### src/rtl/ws2812_chain_driver.sv
// WS2812B chain driver: streams NUM_LEDS 24-bit pixels from a synchronous pixel RAM as 1/0 pulse code, then latches.
// Latency: start in cycle k -> busy in k+1, first dout rise in k+3, done at k+3+24*(THx+TLx)*NUM_LEDS+TRES.
// Backpressure: none; start is sampled only in IDLE and dropped while busy. The RAM is read with fixed 1-cycle latency.
//
// Ports: clk, reset (sync, active-high), start, pix_addr/pix_data (RAM read port),
//        bright (only when WS_BRIGHTNESS_EN is defined), dout (LED data pin), busy, done.
// Optional feature macro: WS_BRIGHTNESS_EN scales each colour byte by (bright+1)/256 when a pixel is loaded.
module ws2812_chain_driver #(
    parameter int NUM_LEDS = 64,
    parameter int T0H      = 16,
    parameter int T0L      = 34,
    parameter int T1H      = 32,
    parameter int T1L      = 18,
    parameter int TRES     = 2000,
    localparam int AW      = (NUM_LEDS > 1) ? $clog2(NUM_LEDS) : 1
) (
    input  logic          clk,
    input  logic          reset,
    input  logic          start,
    output logic [AW-1:0] pix_addr,
    input  logic [23:0]   pix_data,
`ifdef WS_BRIGHTNESS_EN
    input  logic [7:0]    bright,
`endif
    output logic          dout,
    output logic          busy,
    output logic          done
);

    localparam int MAX_A = (T0H > T0L) ? T0H : T0L;
    localparam int MAX_B = (T1H > T1L) ? T1H : T1L;
    localparam int MAX_C = (MAX_A > MAX_B) ? MAX_A : MAX_B;
    localparam int MAXT  = (MAX_C > TRES) ? MAX_C : TRES;
    localparam int PW    = $clog2(MAXT + 1);

    // Phase counter counts down from duration-1 to 0.
    localparam logic [PW-1:0] T0H_M1  = PW'(T0H - 1);
    localparam logic [PW-1:0] T0L_M1  = PW'(T0L - 1);
    localparam logic [PW-1:0] T1H_M1  = PW'(T1H - 1);
    localparam logic [PW-1:0] T1L_M1  = PW'(T1L - 1);
    localparam logic [PW-1:0] TRES_M1 = PW'(TRES - 1);
    localparam logic [AW-1:0] LAST_ADDR = AW'(NUM_LEDS - 1);

    typedef enum logic [2:0] {IDLE, FETCH, HIGH, LOW, LATCH} state_t;

    state_t          state_q, state_d;
    logic [PW-1:0]   phase_q, phase_d;
    logic [4:0]      bit_q, bit_d;
    logic [AW-1:0]   led_q, led_d;
    logic [23:0]     sr_q, sr_d;
    logic            last_q, last_d;
    logic            dout_q, busy_q, done_q;
    logic            done_d;
    logic            load;
    logic [23:0]     pix_load;

`ifdef WS_BRIGHTNESS_EN
    function automatic logic [7:0] scale(input logic [7:0] b, input logic [8:0] k);
        logic [15:0] p;
        p = {8'b0, b} * {7'b0, k};
        return 8'(p >> 8);
    endfunction

    logic [8:0] bright_k;
    assign bright_k = {1'b0, bright} + 9'd1;
    assign pix_load = {scale(pix_data[23:16], bright_k),
                       scale(pix_data[15:8],  bright_k),
                       scale(pix_data[7:0],   bright_k)};
`else
    assign pix_load = pix_data;
`endif

    always_comb begin
        state_d = state_q;
        phase_d = phase_q;
        bit_d   = bit_q;
        led_d   = led_q;
        sr_d    = sr_q;
        last_d  = last_q;
        done_d  = 1'b0;
        load    = 1'b0;
        case (state_q)
            IDLE: begin
                led_d   = '0;
                phase_d = '0;
                bit_d   = '0;
                if (start) begin
                    state_d = FETCH;
                    phase_d = PW'(1);   // address cycle, then data cycle
                end
            end
            FETCH: begin
                if (phase_q != '0) phase_d = phase_q - 1'b1;
                else               load    = 1'b1;
            end
            HIGH: begin
                if (phase_q != '0) begin
                    phase_d = phase_q - 1'b1;
                end else begin
                    state_d = LOW;
                    phase_d = sr_q[23] ? T1L_M1 : T0L_M1;
                end
            end
            LOW: begin
                if (phase_q != '0) begin
                    phase_d = phase_q - 1'b1;
                end else if (bit_q != 5'd0) begin
                    sr_d    = sr_q << 1;
                    bit_d   = bit_q - 5'd1;
                    state_d = HIGH;
                    phase_d = sr_q[22] ? T1H_M1 : T0H_M1;
                end else if (!last_q) begin
                    load = 1'b1;        // next pixel already addressed, no gap
                end else begin
                    state_d = LATCH;
                    phase_d = TRES_M1;
                end
            end
            LATCH: begin
                if (phase_q != '0) begin
                    phase_d = phase_q - 1'b1;
                end else begin
                    state_d = IDLE;
                    done_d  = 1'b1;
                    led_d   = '0;
                end
            end
            default: state_d = IDLE;
        endcase

        // Pixel load: the address in led_q is the pixel being loaded. Advancing
        // led_q on the same edge makes it point at the next pixel from the first
        // HIGH cycle on. last_q remembers that the loaded pixel ends the frame.
        if (load) begin
            sr_d    = pix_load;
            bit_d   = 5'd23;
            state_d = HIGH;
            phase_d = pix_load[23] ? T1H_M1 : T0H_M1;
            last_d  = (led_q == LAST_ADDR);
            if (led_q != LAST_ADDR) led_d = led_q + 1'b1;
        end
    end

    always_ff @(posedge clk) begin
        if (reset) begin
            state_q <= IDLE;
            phase_q <= '0;
            bit_q   <= '0;
            led_q   <= '0;
            sr_q    <= '0;
            last_q  <= 1'b0;
            dout_q  <= 1'b0;
            busy_q  <= 1'b0;
            done_q  <= 1'b0;
        end else begin
            state_q <= state_d;
            phase_q <= phase_d;
            bit_q   <= bit_d;
            led_q   <= led_d;
            sr_q    <= sr_d;
            last_q  <= last_d;
            dout_q  <= (state_d == HIGH);
            busy_q  <= (state_d != IDLE);
            done_q  <= done_d;
        end
    end

    assign pix_addr = led_q;
    assign dout     = dout_q;
    assign busy     = busy_q;
    assign done     = done_q;

endmodule
### config.mk
export PLATFORM = asap7
export DESIGN_NAME = ws2812_chain_driver
export DESIGN_NICKNAME = d
export VERILOG_FILES = /design/src/rtl/ws2812_chain_driver.sv
export SDC_FILE = /design/constraint.sdc
export NUM_CORES = 1
export LEC_CHECK = 0
export BUFFER_PORTS_ARGS = -buffer_cell BUFx4_ASAP7_75t_R
export CAP_MARGIN = 0
export CORE_ASPECT_RATIO = 1.25
export CORE_UTILIZATION = 40
export CORNER = WC
export CTS_CLUSTER_DIAMETER = 8
export DETAILED_ROUTE_END_ITERATION = 7
export GPL_ROUTABILITY_DRIVEN = 0
export MAX_ROUTING_LAYER = M5
export PLACE_DENSITY = 0.57
export SLEW_MARGIN = 20
export SYNTH_ARGS = -nofsm -noshare
export SYNTH_HDL_FRONTEND = slang
export SYNTH_SLANG_ARGS = --single-unit
### constraint.sdc
# times in ps, capacitances in fF
create_clock -name clk -period 592 [get_ports clk]
set_clock_uncertainty 5 [all_clocks]
set_input_delay 59.2 -clock clk [delete_from_list [all_inputs] [get_ports clk]]
set_output_delay 59.2 -clock clk [all_outputs]
set_load 0.5 [all_outputs]
==> Yosys cells after proc, flatten, opt, wreduce, memory -nomap -nowiden <==
Index checks and enable logic that the tools add are counted.
{ "word_totals": {"reg_bits": 53, "latch_bits": 0, "ramBits": 0, "mem_bits_ro": 0, "memories": 0} }
{ "op_classes": {"n_addsub": 3, "mul": 0, "div": 0, "n_lt_le_gt_ge": 0, "n_eq_ne": 14, "n_shift": 0, "muxes": 36, "bitwise_logic": 1, "reduce_logical": 16} }
{ "op_table": {"columns": ["cell", "count"], "rows": [
  ["$mux 24", 4],
  ["$mux 11", 6],
  ["$pmux 11 s4", 1],
  ["$mux 5", 5],
  ["$mux 6", 4],
  ["$mux 3", 7],
  ["$pmux 3 s5", 1],
  ["$pmux 6 s2", 1],
  ["$reduce_and 3->1", 4],
  ["$reduce_bool 11->1", 1],
  ["$sub 11x1->11 const B", 1],
  ["$pmux 5 s2", 1],
  ["$reduce_bool 5->1", 2],
  ["$eq 3x2->1 const B", 3],
  ["$add 6x1->6 const B", 1],
  ["$eq 6x6->1 const B", 1],
  ["$ne 2x2->1 const B", 3],
  ["$ne 3x3->1 const B", 2],
  ["$ne 6x6->1 const B", 1],
  ["$reduce_bool 2->1", 3],
  ["$reduce_bool 3->1", 2],
  ["$reduce_or 2->1", 3],
  ["$mux 1", 5],
  ["$ne 5x5->1 const B", 1],
  ["7 further kinds", 7]
]} }

==> Longest topological paths before layout <==
Gate-level depths: netlist of run 1.
{ "depth": {"depth_word": 6, "ltp_mapped": 9, "depth_no_buf": 5} }

==> Least setup slack after synthesis of run 1 <==
Ideal clock, no wire load.
{ "synth_timing": {"path_type": "reg-to-reg", "start": "reg phase_q[5]", "end": "reg sr_q[16]", "setup_ps": 28.4, "arrival_time_ps": 402.8, "setup_slack_ps": 155.9, "stages_incl_launch_ff": 9, "path_buffers": 3, "synth_period_minus_slack_ps": 436.1, "cell_sequence": "DFFHQNx1 -> AND3x1 -> BUFx6f -> AND5x1 -> BUFx6f -> NAND2x2 -> BUFx2 -> AOI21x1 -> AO21x2"} }
{ "synth_via": {"elab_chain_len": 5, "word_cells_on_any_way": 9, "cone_classes": "eq/ne: 1; mux: 4; reduce/logical: 4"} }
{ "synth_lines": {"columns": ["element", "line_no", "source"], "rows": [
  ["start, declared", "47", "logic [PW-1:0] phase_q, phase_d;"],
  ["start signal, assigned", "157", "phase_q <= phase_d;"],
  ["$reduce_bool 11->1 (*)", "93, 105", null],
  ["$mux 1 (on tied branches)", "105, 93", null],
  ["$pmux 1 s2", "82", "case (state_q)"],
  ["$ne 2x2->1 (no source line) / $reduce_bool 2->1 (equally long branches)", null, null],
  ["$reduce_and 3->1 (no source line)", null, null],
  ["end signal, assigned", "160", "sr_q <= sr_d;"],
  ["end, declared", "50", "logic [23:0] sr_q, sr_d;"]
]} }
Mark *: on every way between the ends. The rest lies on a longest branch, timed or not.
A chain may end at the register's enable or synchronous reset.

==> Worst setup path in the final report of run 1 <==
{ "layout_timing": {"start": "reg phase_q[0]", "end": "reg bit_q[1]"} }
{ "layout_via": {"elab_chain_len": 5, "word_cells_on_any_way": 9, "cone_classes": "eq/ne: 2; mux: 4; reduce/logical: 3"} }
{ "layout_lines": {"columns": ["element", "line_no", "source"], "rows": [
  ["$reduce_bool 11->1 (*)", "93, 105", null],
  ["$mux 1 (on tied branches)", "105, 93", null],
  ["$pmux 1 s2", "82", null],
  ["$ne 3x3->1 (no source line) / $reduce_bool 3->1 (equally long branches)", null, null],
  ["$reduce_and 3->1 (no source line)", null, null],
  ["end signal, assigned", "158", "bit_q <= bit_d;"],
  ["end, declared", "48", "logic [4:0] bit_q, bit_d;"]
]} }
Marks and branches as above.

==> summary.md, run 1 <==
| Metric | Value |
|---|---|
| Hold Buf Count CTS | 0 |
| # placed instances | around 450 |
| Overall routed net length | approximately 860 µm |
| FF+latch area | 15.5 µm² |
| Synth async-reset ratio | 0% |
| Xor/xnor share of the synthesized area | between 1 and 1.5% |
| Filler cell count | approximately 610 |
| Net Count, Synth | between 300 and 400 |
| Yosys cell types | 35 |
| Clk sinks | 53 |
| Post-synthesis sequential area ratio | 33.6% |
| Simple logic cell fraction of the synthesized area | around a quarter |
| WL per Instance | about 1.9 µm |
| Syn Area/Cell | roughly 0.13 µm² |
| Die H | ~14 µm |
| Final #Nets | 398 |
| Slew Viols, Final | 0 |
| Worst Path Arrival | ~570 ps |
| Share of cells above drive strength 1 | between 30% and 40% |
| Core area | roughly 110 µm² |
| Commonest non-fill, non-tap cell in the layout | AND3x1 |
| Root buffer cell | BUFx4 |
| Ys flop type | DFFHQNx1 |
| Status | finished clean |
| TritonCTS buffer count | 5 |
| Vias in the first global route | between 3k and 4k |
| Post-DP HPWL | 613 µm |
| Post-CTS Setup Inserts | 0 |
| Main combinational cell family by area after synthesis | compound AO/OA/AOI/OAI gates |
| DRC viols | 0 |
| Share of the synthesized area in the top cell type | between 30% and 40% |
| Hold Violations, Final | 0 |
| Leak Pwr | about 670 nW |
| Hold Crit Class | in2reg |
| Full die area | 162 µm² |
| Post-synth top area cell | DFFHQNx1 |
| H-tree depth | 2 |
| Congestion Overflow GR | 0 |
| Initial core utilization | between 40 and 50% |
| Max-cap violations | 0 |
| Clock slew at reported path FFs | roughly 40 ps |
| Port-buffer cells | 35 |
| Clock Path Buffers | 2 |
| Unrepaired setup endpoints after global routing | false |
| Setup TNS | 0 ps |
| Yosys reg bits | between 50 and 60 |
| Die W | between 10 and 15 µm |
| Row count | 44 |
| PD cells | between 8000 and 9000 nW/µm² |
| Initial DRC Count | 55 |
| CTS tree | built |
| Relative slew slack | around two fifths |
| Drt via density | 6.76 |
| Detailed-route via count | just over 3k |
| Critical path class | reg2reg |
| CP required | ~650 ps |
| Mapped Cells | 358 |
| Most frequent cells in the layout | 61 x AND3x1, 53 x DFFHQNx1, 40 x BUFx4, 34 x AOI21x1, 24 x INVx1 |
| Routed Antenna Nets | 0 |
| Post-cts resize count | 0 |
| IO Pins | 36 |
| Fin cells | approximately 460 |
| Startpoint types | flip-flop |
| Layout area overhead | 8.09% |
| Footprint of the multi-input gates | 25.7 µm² |
| Final Critical Period | between 500 and 600 ps |
| Skew-Pair Late Insertion Delay | roughly 85 ps |
| Synth top area cells | DFFHQNx1 34%, AND3x1 12%, AOI21x1 8.6% |
| Drt first pass iters | 4 |
| Final setup viols | 0 |
| Final critical-path share of the clock period | 85.8% |
| VDD IR-drop max | 2.39 mV |
| Cell area after synthesis | approximately 46 µm² |
| Type of destination of the critical path | flip-flop |
| FMAX | 1970 MHz |
| Ant diodes | 0 |
| Complex-gate fraction of the synthesized area | between 20% and 30% |
| First-pass GRT wire length | between 1000 and 1500 µm |
| Adder-cell share of the synthesized area | 0% |
| Least-Margin Pin Slew | ~190 ps |
| Tot GR Track Use | 8.58% |
| Maximum fanout along the worst path | 13 |
| YS warnings | 1 |
| Largest net degree at the start of global routing | 39 |
final timing paths:
| kind | slack (ps) | endpoint | depth (start not counted) | startpoint |
|---|---|---|---|---|
| setup / recovery | 84 | bit_q[1]$_SDFFE_PP0P_ | 6 | phase_q[0]$_SDFFE_PP0P_ |
| hold / removal | 12 | sr_q[14]$_SDFFE_PP0P_ | 3 | pix_data[14] |
| setup reg to reg | 84 | bit_q[1]$_SDFFE_PP0P_ | 6 | phase_q[0]$_SDFFE_PP0P_ |
| hold reg to reg | 96 | sr_q[14]$_SDFFE_PP0P_ | 2 | sr_q[14]$_SDFFE_PP0P_ |
per-layer routing:
metal  share of wire (%)  routed length, µm  global-route usage (%)  vias up
M5                   2.8                 24                    1.96        0
M4                   4.4                 38                    1.58       25
M2                    41                352                    14.0     1673
M3                    52                448                    14.3      108
M6                     0                  0                       -        0
M7                     0                  0                       -        -
M1                     -                  -                       -     1289
state kept, by name (all words and copies together), names as in the netlist:
register  count
bit_q         5
busy          1
done          1
dout          1
last_q        1
phase_q      11
pix_addr      6
sr_q         24
state_q       3
worst max-delay path: stages (launching register included):
cell and delay (ps):
DFFHQNx1 111, AND5x2 92, AND5x1 104, BUFx2 74
AND4x1 55, AOI211x1 20, AOI21x1 22
cell usage after synthesis, types with 2 or more instances:
master / number
OA21x2: 14
OA211x2: 6
XOR2x2: 4
AND5x1: 3
BUFx4f: 2
AO21x2: 20
AOI21x1: 34
BUFx6f: 9
AND5x2: 2
AO221x1: 2
AND3x1: 61
BUFx2: 17
OR4x1: 2
OR2x2: 12
AO21x1: 20
AND2x2: 10
NOR2x1: 12
AOI221x1: 3
AOI22x1: 3
NAND3x1: 3
AND4x1: 4
AO32x1: 8
NAND2x1: 6
INVx1: 24
OAI21x1: 5
OR3x1: 4
DFFHQNx1: 53
BUFx3: 8
logic make-up (layout without fill, tap and decap cells):
kind of cell           after synthesis  count (layout)
AND/OR/NAND/NOR                    122             122
flip-flops                          53              53
buffers and inverters               61              73
XOR/XNOR                             4               4
AO/OA/AOI/OAI                      118             118
report_power, final:
group,total [mW],internal [mW],switching [mW]
logic,0.217,0.0999,0.117
registers,0.142,0.123,0.0193
clock network,0.0420,0.0176,0.0244
total,0.401,0.240,0.160
metrics by stage:
step           area (µm²)  total power [mW]  setup WS, ps  util (%)  hold slack [ps]
2_1_floorplan        46.0             0.357           156         -             64.4
3_3_place_gp         49.0             0.362          93.4      43.1             95.5
3_5_place_dp         49.0             0.362          90.6      43.1             96.6
4_1_cts              49.7             0.402          86.8      43.8             9.88
5_1_grt              49.7             0.417          69.4      43.8             7.25
6_report             49.7             0.401          84.0      43.8             11.6
cell type report:
cell class	instances	share of cell area, %
Clock buffer	6	1.44
Tap cell	88	5.16
Timing Repair Buffer	43	8.42
Inverter	24	2.11
Multi-Input combinational cell	244	51.8
Sequential cell	53	31.1
No activity file was read; power rests on OpenSTA's default activity.
==> inputs of run 2 (changes only) <==
Settings changed: PLACE_DENSITY 0.57 to 0.59.
Clock period 592 ps to 450 ps, I/O delays scaled along.
==> run 2 against run 1 <==
Against the previous run:
- global-route usage grew 0.31 points
- critical endpoint is now sr_q[13]$_SDFFE_PP0P_
- die area stayed put
- maximum frequency up 16%
- routed wire length is 2.4% higher
- largest cell class unchanged
==> summary.md, run 2 (same netlist as run 1, synthesis figures left out) <==
| Metric | Value |
|---|---|
| Share of cells above drive strength 1 | 39.1% (was 33.0%) |
| DRC viols | 0 (unchanged) |
| Worst path depth | 7 (was 6) |
| Internal reg-to-reg setup slack | 12 ps (was 84 ps) |
| Worst Path Arrival | 499 ps (was 566 ps) |
| FMAX | 2280 MHz (was 1970 MHz) |
| Port-buffer cells | 35 (unchanged) |
| Final setup viols | 0 (unchanged) |
| Drt via density | 6.63 (was 6.76) |
| Biggest register | sr_q (unchanged) |
| CP Launch Point | phase_q[4]$_SDFFE_PP0P_ (was phase_q[0]$_SDFFE_PP0P_) |
| Worst path top cell family by delay | simple AND/OR/NAND/NOR gates (unchanged) |
| Ant diodes | 0 (unchanged) |
| Routed Antenna Nets | 0 (unchanged) |
| H-tree depth | 2 (unchanged) |
| Startpoint types | flip-flop (unchanged) |
| Layout area overhead | 14.9% (was 8.09%) |
| Commonest non-fill, non-tap cell in the layout | AND3x1 (unchanged) |
| CP required | 511 ps (was 650 ps) |
| FF+latch area | 15.5 µm² (unchanged) |
| Slew Viols, Final | 0 (unchanged) |
| Setup TNS | 0 ps (unchanged) |
| Clk sinks | 53 (unchanged) |
| CTS tree | built (unchanged) |
| Final critical-path share of the clock period | 97.4% (was 85.8%) |
| Critical path cell sequence | AND5x2, BUFx4f, AND3x1, AND3x4, BUFx6f, AND3x1, AO21x1 (was AND5x2, AND5x1, BUFx2, AND4x1, AOI211x1, AOI21x1) |
| Reg-to-Reg Start | phase_q[4]$_SDFFE_PP0P_ (was phase_q[0]$_SDFFE_PP0P_) |
| VDD IR-drop max | 2.91 mV (was 2.39 mV) |
| Most frequent cells in the layout | 61 x AND3x1, 53 x DFFHQNx1, 40 x BUFx4, 34 x AOI21x1, 33 x BUFx2 (was 61 x AND3x1, 53 x DFFHQNx1, 40 x BUFx4, 34 x AOI21x1, 24 x INVx1) |
| Clock slew at reported path FFs | 43 ps (was 40 ps) |
| Final #Nets | 433 (was 398) |
| Critical Path End | sr_q[13]$_SDFFE_PP0P_ (was bit_q[1]$_SDFFE_PP0P_) |
| Tot GR Track Use | 8.89% (was 8.58%) |
| Hold Crit Class | in2reg (unchanged) |
| Filler cell count | 605 (was 606) |
| Relative slew slack | 67.7% (was 39.6%) |
| Row count | 44 (unchanged) |
| IO Pins | 36 (unchanged) |
| Type of destination of the critical path | flip-flop (unchanged) |
| First-pass GRT wire length | 1450 µm (was 1400 µm) |
| Footprint of the multi-input gates | 25.7 µm² (unchanged) |
| Full die area | 162 µm² (unchanged) |
| WHS | 8.57 ps (was 11.6 ps) |
| Number of cells on the worst reg-to-reg path | 7 (was 6) |
| Tot Pwr | 0.569 mW (was 0.401 mW) |
| Hold Violations, Final | 0 (unchanged) |
| Largest net degree at the start of global routing | 25 (was 39) |
| Max FFs per register | 24 (unchanged) |
| Core area | 114 µm² (unchanged) |
| Leak Pwr | 735 nW (was 665 nW) |
| WL per Instance | 1.79 µm (was 1.88 µm) |
| Bufs and invs on worst path | 2 (was 1) |
| Initial DRC Count | 113 (was 55) |
| Skew-Pair Late Insertion Delay | 85 ps (about the same) |
| Final Critical Period | 438 ps (was 508 ps) |
| Max-cap violations | 0 (unchanged) |
| Critical path's most frequent cell | AND3x1 |
| Die W | 11.6 µm (unchanged) |
| Initial core utilization | 40.5% (unchanged) |
| Vias in the first global route | 3,203 (was 3,033) |
| Least-Margin Pin Slew | 103 ps (was 193 ps) |
| Die H | 14.0 µm (unchanged) |
| Status | finished clean (unchanged) |
| PD cells | 10,800 nW/µm² (was 8070 nW/µm²) |
| Maximum fanout along the worst path | 12 (was 13) |
| Max stage delay on crit path | 91 ps (was 111 ps) |
| Reg-to-Reg End | sr_q[13]$_SDFFE_PP0P_ (was bit_q[1]$_SDFFE_PP0P_) |
| Unrepaired setup endpoints after global routing | false (unchanged) |
| Root buffer cell | BUFx4 (unchanged) |
| Slowest CP cell | DFFHQNx1 (unchanged) |
| Post-DP HPWL | 671 µm (was 613 µm) |
| Drt first pass iters | 2 (was 4) |
| TritonCTS buffer count | 5 (unchanged) |
| Critical path class | reg2reg (unchanged) |
| Clock Path Buffers | 2 (unchanged) |
| Congestion Overflow GR | 0 (unchanged) |
| Detailed-route via count | 3,283 (was 3,095) |
| Overall routed net length | 884 µm (was 863 µm) |
## run 2: area by class of cell
type,instances,area share (%)
multi-input combinational,244,48.7
sequential,53,29.3
timing repair buffer,78,13.7
tap,88,4.86
inverter,24,1.99
clock buffer,7,1.32
clock inverter,1,0.138
## run 2: how the worst min path moves through the flow
| stage | start | to | depth (start not counted) |
|---|---|---|---|
| after floorplan | pix_data[14] | sr_q[14]$_SDFFE_PP0P_ | 2 |
| after global placement | reset | phase_q[4]$_SDFFE_PP0P_ | 2 |
| after detailed placement | reset | phase_q[4]$_SDFFE_PP0P_ | 2 |
| after CTS | pix_data[23] | sr_q[23]$_SDFFE_PP0P_ | 3 |
| after global routing | pix_data[23] | sr_q[23]$_SDFFE_PP0P_ | 3 |
| final | pix_data[23] | sr_q[23]$_SDFFE_PP0P_ | 3 |
## run 2: routing by layer
metal  share of wire, %  vias up  wire length [µm]  GRT usage (%)
M1                    -     1361                 -              -
M2                   40     1805               353           14.4
M6                    0        0                 0              -
M7                    0        -                 0              -
M3                   53       92               470           14.9
M4                  3.8       25                34           1.50
M5                  2.8        0                25           2.09
## run 2: report_power, final
part	internal [mW]	leakage, nW	switching [mW]
logic	0.164	585	0.170
clock network	0.0214	12.1	0.0344
registers	0.161	137	0.0172
## run 2: metrics by stage
| stage | worst slack (ps) | util, % | cells | instance area, µm² |
|---|---|---|---|---|
| floorplan | 13.9 | - | 358 | 46.0 |
| global placement | 12.1 | 45.7 | 485 | 51.8 |
| detailed placement | 11.6 | 45.7 | 485 | 51.8 |
| CTS | 3.69 | 46.5 | 495 | 52.8 |
| global route | 0.0329 | 46.5 | 495 | 52.8 |
| finish | 11.9 | 46.5 | 495 | 52.8 |
## run 2: worst register-to-register path, stage by stage (launching register included)
cell and delay (ps):
DFFHQNx1 91, AND5x2 67, BUFx4f 41, AND3x1 49, AND3x4 58, BUFx6f 41
AND3x1 42, AO21x1 25
## run 2: repair_timing
item | in CTS | in global routing
setup buffers | 0 | 0
resized for setup | 0 | 3
setup endpoints to repair | 0 | 20
hold endpoints to repair | 2 | 0
hold buffers | 2 | 0
==> inputs of run 3 (changes only) <==
Settings changed: SETUP_SLACK_MARGIN set to 15.0.
==> run 3 against run 2 <==
Against the previous run:
- design area increased by 0.11%
- first-iteration DRC count decreased by 54%
- sequential share of layout area about the same
- critical path type unchanged
- via count decreased by 0.94%
- die area unchanged
- total power increased by 0.83%
- critical endpoint is now pix_addr[3]$_SDFF_PP0_
- core utilization increased by 0.051 points
- register-to-register slack improved by 15 ps
- flip-flop and latch count unchanged
- combinational power about the same
==> summary.md, run 3 (same netlist as run 1, synthesis figures left out) <==
| Metric | Value |
|---|---|
| Status | finished clean (unchanged) |
| Critical path class | reg2reg (unchanged) |
| Max stage delay on crit path | 90 ps (was 91 ps) |
| Tot Pwr | 0.574 mW (was 0.569 mW) |
| Combinational share of power | 58.7% (was 58.9%) |
| Overall routed net length | 900 µm (was 884 µm) |
| Leak Pwr | 734 nW (was 735 nW) |
| Port-buffer cells | 35 (unchanged) |
| Net Sw Power | 0.224 mW (was 0.222 mW) |
| WL M4 | 41 µm (was 34 µm) |
| Clock Power Share | 10.1% (was 9.8%) |
| Placed cell area | 51.7 µm² (was 51.8 µm²) |
| Reg-to-Reg End | pix_addr[3]$_SDFF_PP0_ (was sr_q[13]$_SDFFE_PP0P_) |
| Post-CTS Setup Inserts | 0 (unchanged) |
| Internal reg-to-reg setup slack | 27 ps (was 12 ps) |
| Type of destination of the critical path | flip-flop (unchanged) |
| Hold endpoint | sr_q[23]$_SDFFE_PP0P_ (unchanged) |
| Row count | 44 (unchanged) |
| Congestion Overflow GR | 0 (unchanged) |
| Die W | 11.6 µm (unchanged) |
| Worst Path Arrival | 500 ps (was 499 ps) |
| Critical path cell sequence | AND5x2, BUFx6f, AND3x1, AND3x4, BUFx6f, AOI21x1, OA211x2 (was AND5x2, BUFx4f, AND3x1, AND3x4, BUFx6f, AND3x1, AO21x1) |
| Share of cells above drive strength 1 | 39.1% (about the same) |
| Vias in the first global route | 3,177 (was 3,203) |
| Max-cap violations | 0 (unchanged) |
| VDD IR-drop max | 2.72 mV (was 2.91 mV) |
| Routed length on M2 | 362 µm (was 353 µm) |
| Clock Path Buffers | 2 (unchanged) |
| Most frequent cells in the layout | 61 x AND3x1, 53 x DFFHQNx1, 40 x BUFx4, 34 x AOI21x1, 30 x BUFx2 (was 61 x AND3x1, 53 x DFFHQNx1, 40 x BUFx4, 34 x AOI21x1, 33 x BUFx2) |
| Unrepaired setup endpoints after global routing | false (unchanged) |
| Die H | 14.0 µm (unchanged) |
| Drt via density | 6.61 (was 6.63) |
| Hold Crit Class | in2reg (unchanged) |
| Full die area | 162 µm² (unchanged) |
| Startpoint types | flip-flop (unchanged) |
| Setup TNS | 0 ps (unchanged) |
| Internal | 0.350 mW (was 0.347 mW) |
| Final setup viols | 0 (unchanged) |
| Sequential share of power | 31.2% (was 31.3%) |
| Final Critical Period | 423 ps (was 438 ps) |
| Largest net degree at the start of global routing | 23 (was 25) |
| H-tree depth | 2 (unchanged) |
| Critical path's most frequent cell | BUFx6f (was AND3x1) |
| Post-route cell area | 52.9 µm² (was 52.8 µm²) |
| Tot GR Track Use | 8.99% (was 8.89%) |
| First-pass GRT wire length | 1460 µm (was 1450 µm) |
| Worst Hold Path Cells | 3 (unchanged) |
| FMAX | 2360 MHz (was 2280 MHz) |
| Clock slew at reported path FFs | 44 ps (was 43 ps) |
| Post-DP HPWL | 679 µm (was 671 µm) |
| Relative slew slack | 60.7% (was 67.7%) |
| Initial core utilization | 40.5% (unchanged) |
| Core area | 114 µm² (unchanged) |
| PD cells | 10,900 nW/µm² (was 10,800 nW/µm²) |
| Clk sinks | 53 (unchanged) |
| Drt first pass iters | 3 (was 2) |
| WL per Instance | 1.83 µm (was 1.79 µm) |
| Top layer in use | M5 (unchanged) |
| Routed Antenna Nets | 0 (unchanged) |
| Reg-to-Reg Start | phase_q[3]$_SDFFE_PP0P_ (was phase_q[4]$_SDFFE_PP0P_) |
| Least-Margin Pin Slew | 126 ps (was 103 ps) |
| Skew-Pair Late Insertion Delay | 85 ps (about the same) |
| Initial DRC Count | 52 (was 113) |
| CP required | 527 ps (was 511 ps) |
| TritonCTS buffer count | 5 (unchanged) |
| Number of cells on the worst reg-to-reg path | 7 (unchanged) |
| Routed wl M3 | 471 µm (was 470 µm) |
| Biggest register | sr_q (unchanged) |
| Layout area overhead | 15.0% (was 14.9%) |
| DRC viols | 0 (unchanged) |
| Ant diodes | 0 (unchanged) |
| Worst Hold Launch | pix_data[23] (unchanged) |
| Slowest CP cell | DFFHQNx1 (unchanged) |
| Switch share | 39.0% (was 38.9%) |
| Max FFs per register | 24 (unchanged) |
| CTS tree | built (unchanged) |
| Detailed-route via count | 3,252 (was 3,283) |
| Hold Violations, Final | 0 (unchanged) |
| Commonest non-fill, non-tap cell in the layout | AND3x1 (unchanged) |
| Slew Viols, Final | 0 (unchanged) |
| Maximum fanout along the worst path | 14 (was 12) |
| Root buffer cell | BUFx4 (unchanged) |
| Final critical-path share of the clock period | 94.1% (was 97.4%) |
| Final #Nets | 431 (was 433) |
| IO Pins | 36 (unchanged) |
run 3: routing by layer:
| metal | track usage, % | vias to the layer above |
|---|---|---|
| M1 | - | 1356 |
| M2 | 14.7 | 1764 |
| M3 | 15.0 | 106 |
| M4 | 1.53 | 26 |
| M5 | 1.99 | 0 |
| M6 | - | 0 |
| M7 | - | - |
run 3: through the flow:
stage          worst slack [ps]  utilization, %  hold WS (ps)  cells
3_5_place_dp               5.13            45.5          94.1    484
6_report                   26.8            46.6          5.14    492
2_1_floorplan              17.2               -          50.2    358
5_1_grt                    15.8            46.6         0.529    492
4_1_cts                    15.3            46.5          2.60    492
3_3_place_gp               7.24            45.5          93.8    484
run 3: worst max path at each step:
stage               slack, ps                    start                       to
floorplan                  17  phase_q[5]$_SDFFE_PP0P_  phase_q[2]$_SDFFE_PP0P_
global placement            7  phase_q[4]$_SDFFE_PP0P_    sr_q[10]$_SDFFE_PP0P_
detailed placement          5  phase_q[4]$_SDFFE_PP0P_     sr_q[9]$_SDFFE_PP0P_
CTS                        15  phase_q[4]$_SDFFE_PP0P_    sr_q[14]$_SDFFE_PP0P_
global route               16  phase_q[0]$_SDFFE_PP0P_    sr_q[14]$_SDFFE_PP0P_
finish                     27  phase_q[3]$_SDFFE_PP0P_   pix_addr[3]$_SDFF_PP0_
run 3: final cells by class:
class	count	area, µm²
fill	618	60.7
timing repair buffer	76	7.10
sequential	53	15.5
clock buffer	6	0.714
inverter	24	1.05
tap	88	2.57
clock inverter	1	0.0729
multi-input combinational	244	25.9
run 3: what timing repair did:
item	in CTS	in global routing
endpoints found under the hold margin	1	0
resized for setup	4	5
setup endpoints to repair	37	31
hold buffers	1	0
pin swaps	0	2
run 3: worst max-delay path, delay by kind of cell (launching register included):
family,cells,cell delay [ps]
simple gates,3,164
flops,1,90
compound gates,2,84
buf+inv,2,73
run 3: power groups by stage:
stage               combinational (mW)  clock, mW  sequential, mW
global placement                 0.327          0           0.185
finish                           0.337     0.0579           0.179
CTS                              0.333     0.0592           0.179
floorplan                        0.282          0           0.187
global route                     0.352     0.0629           0.181
detailed placement               0.329          0           0.184
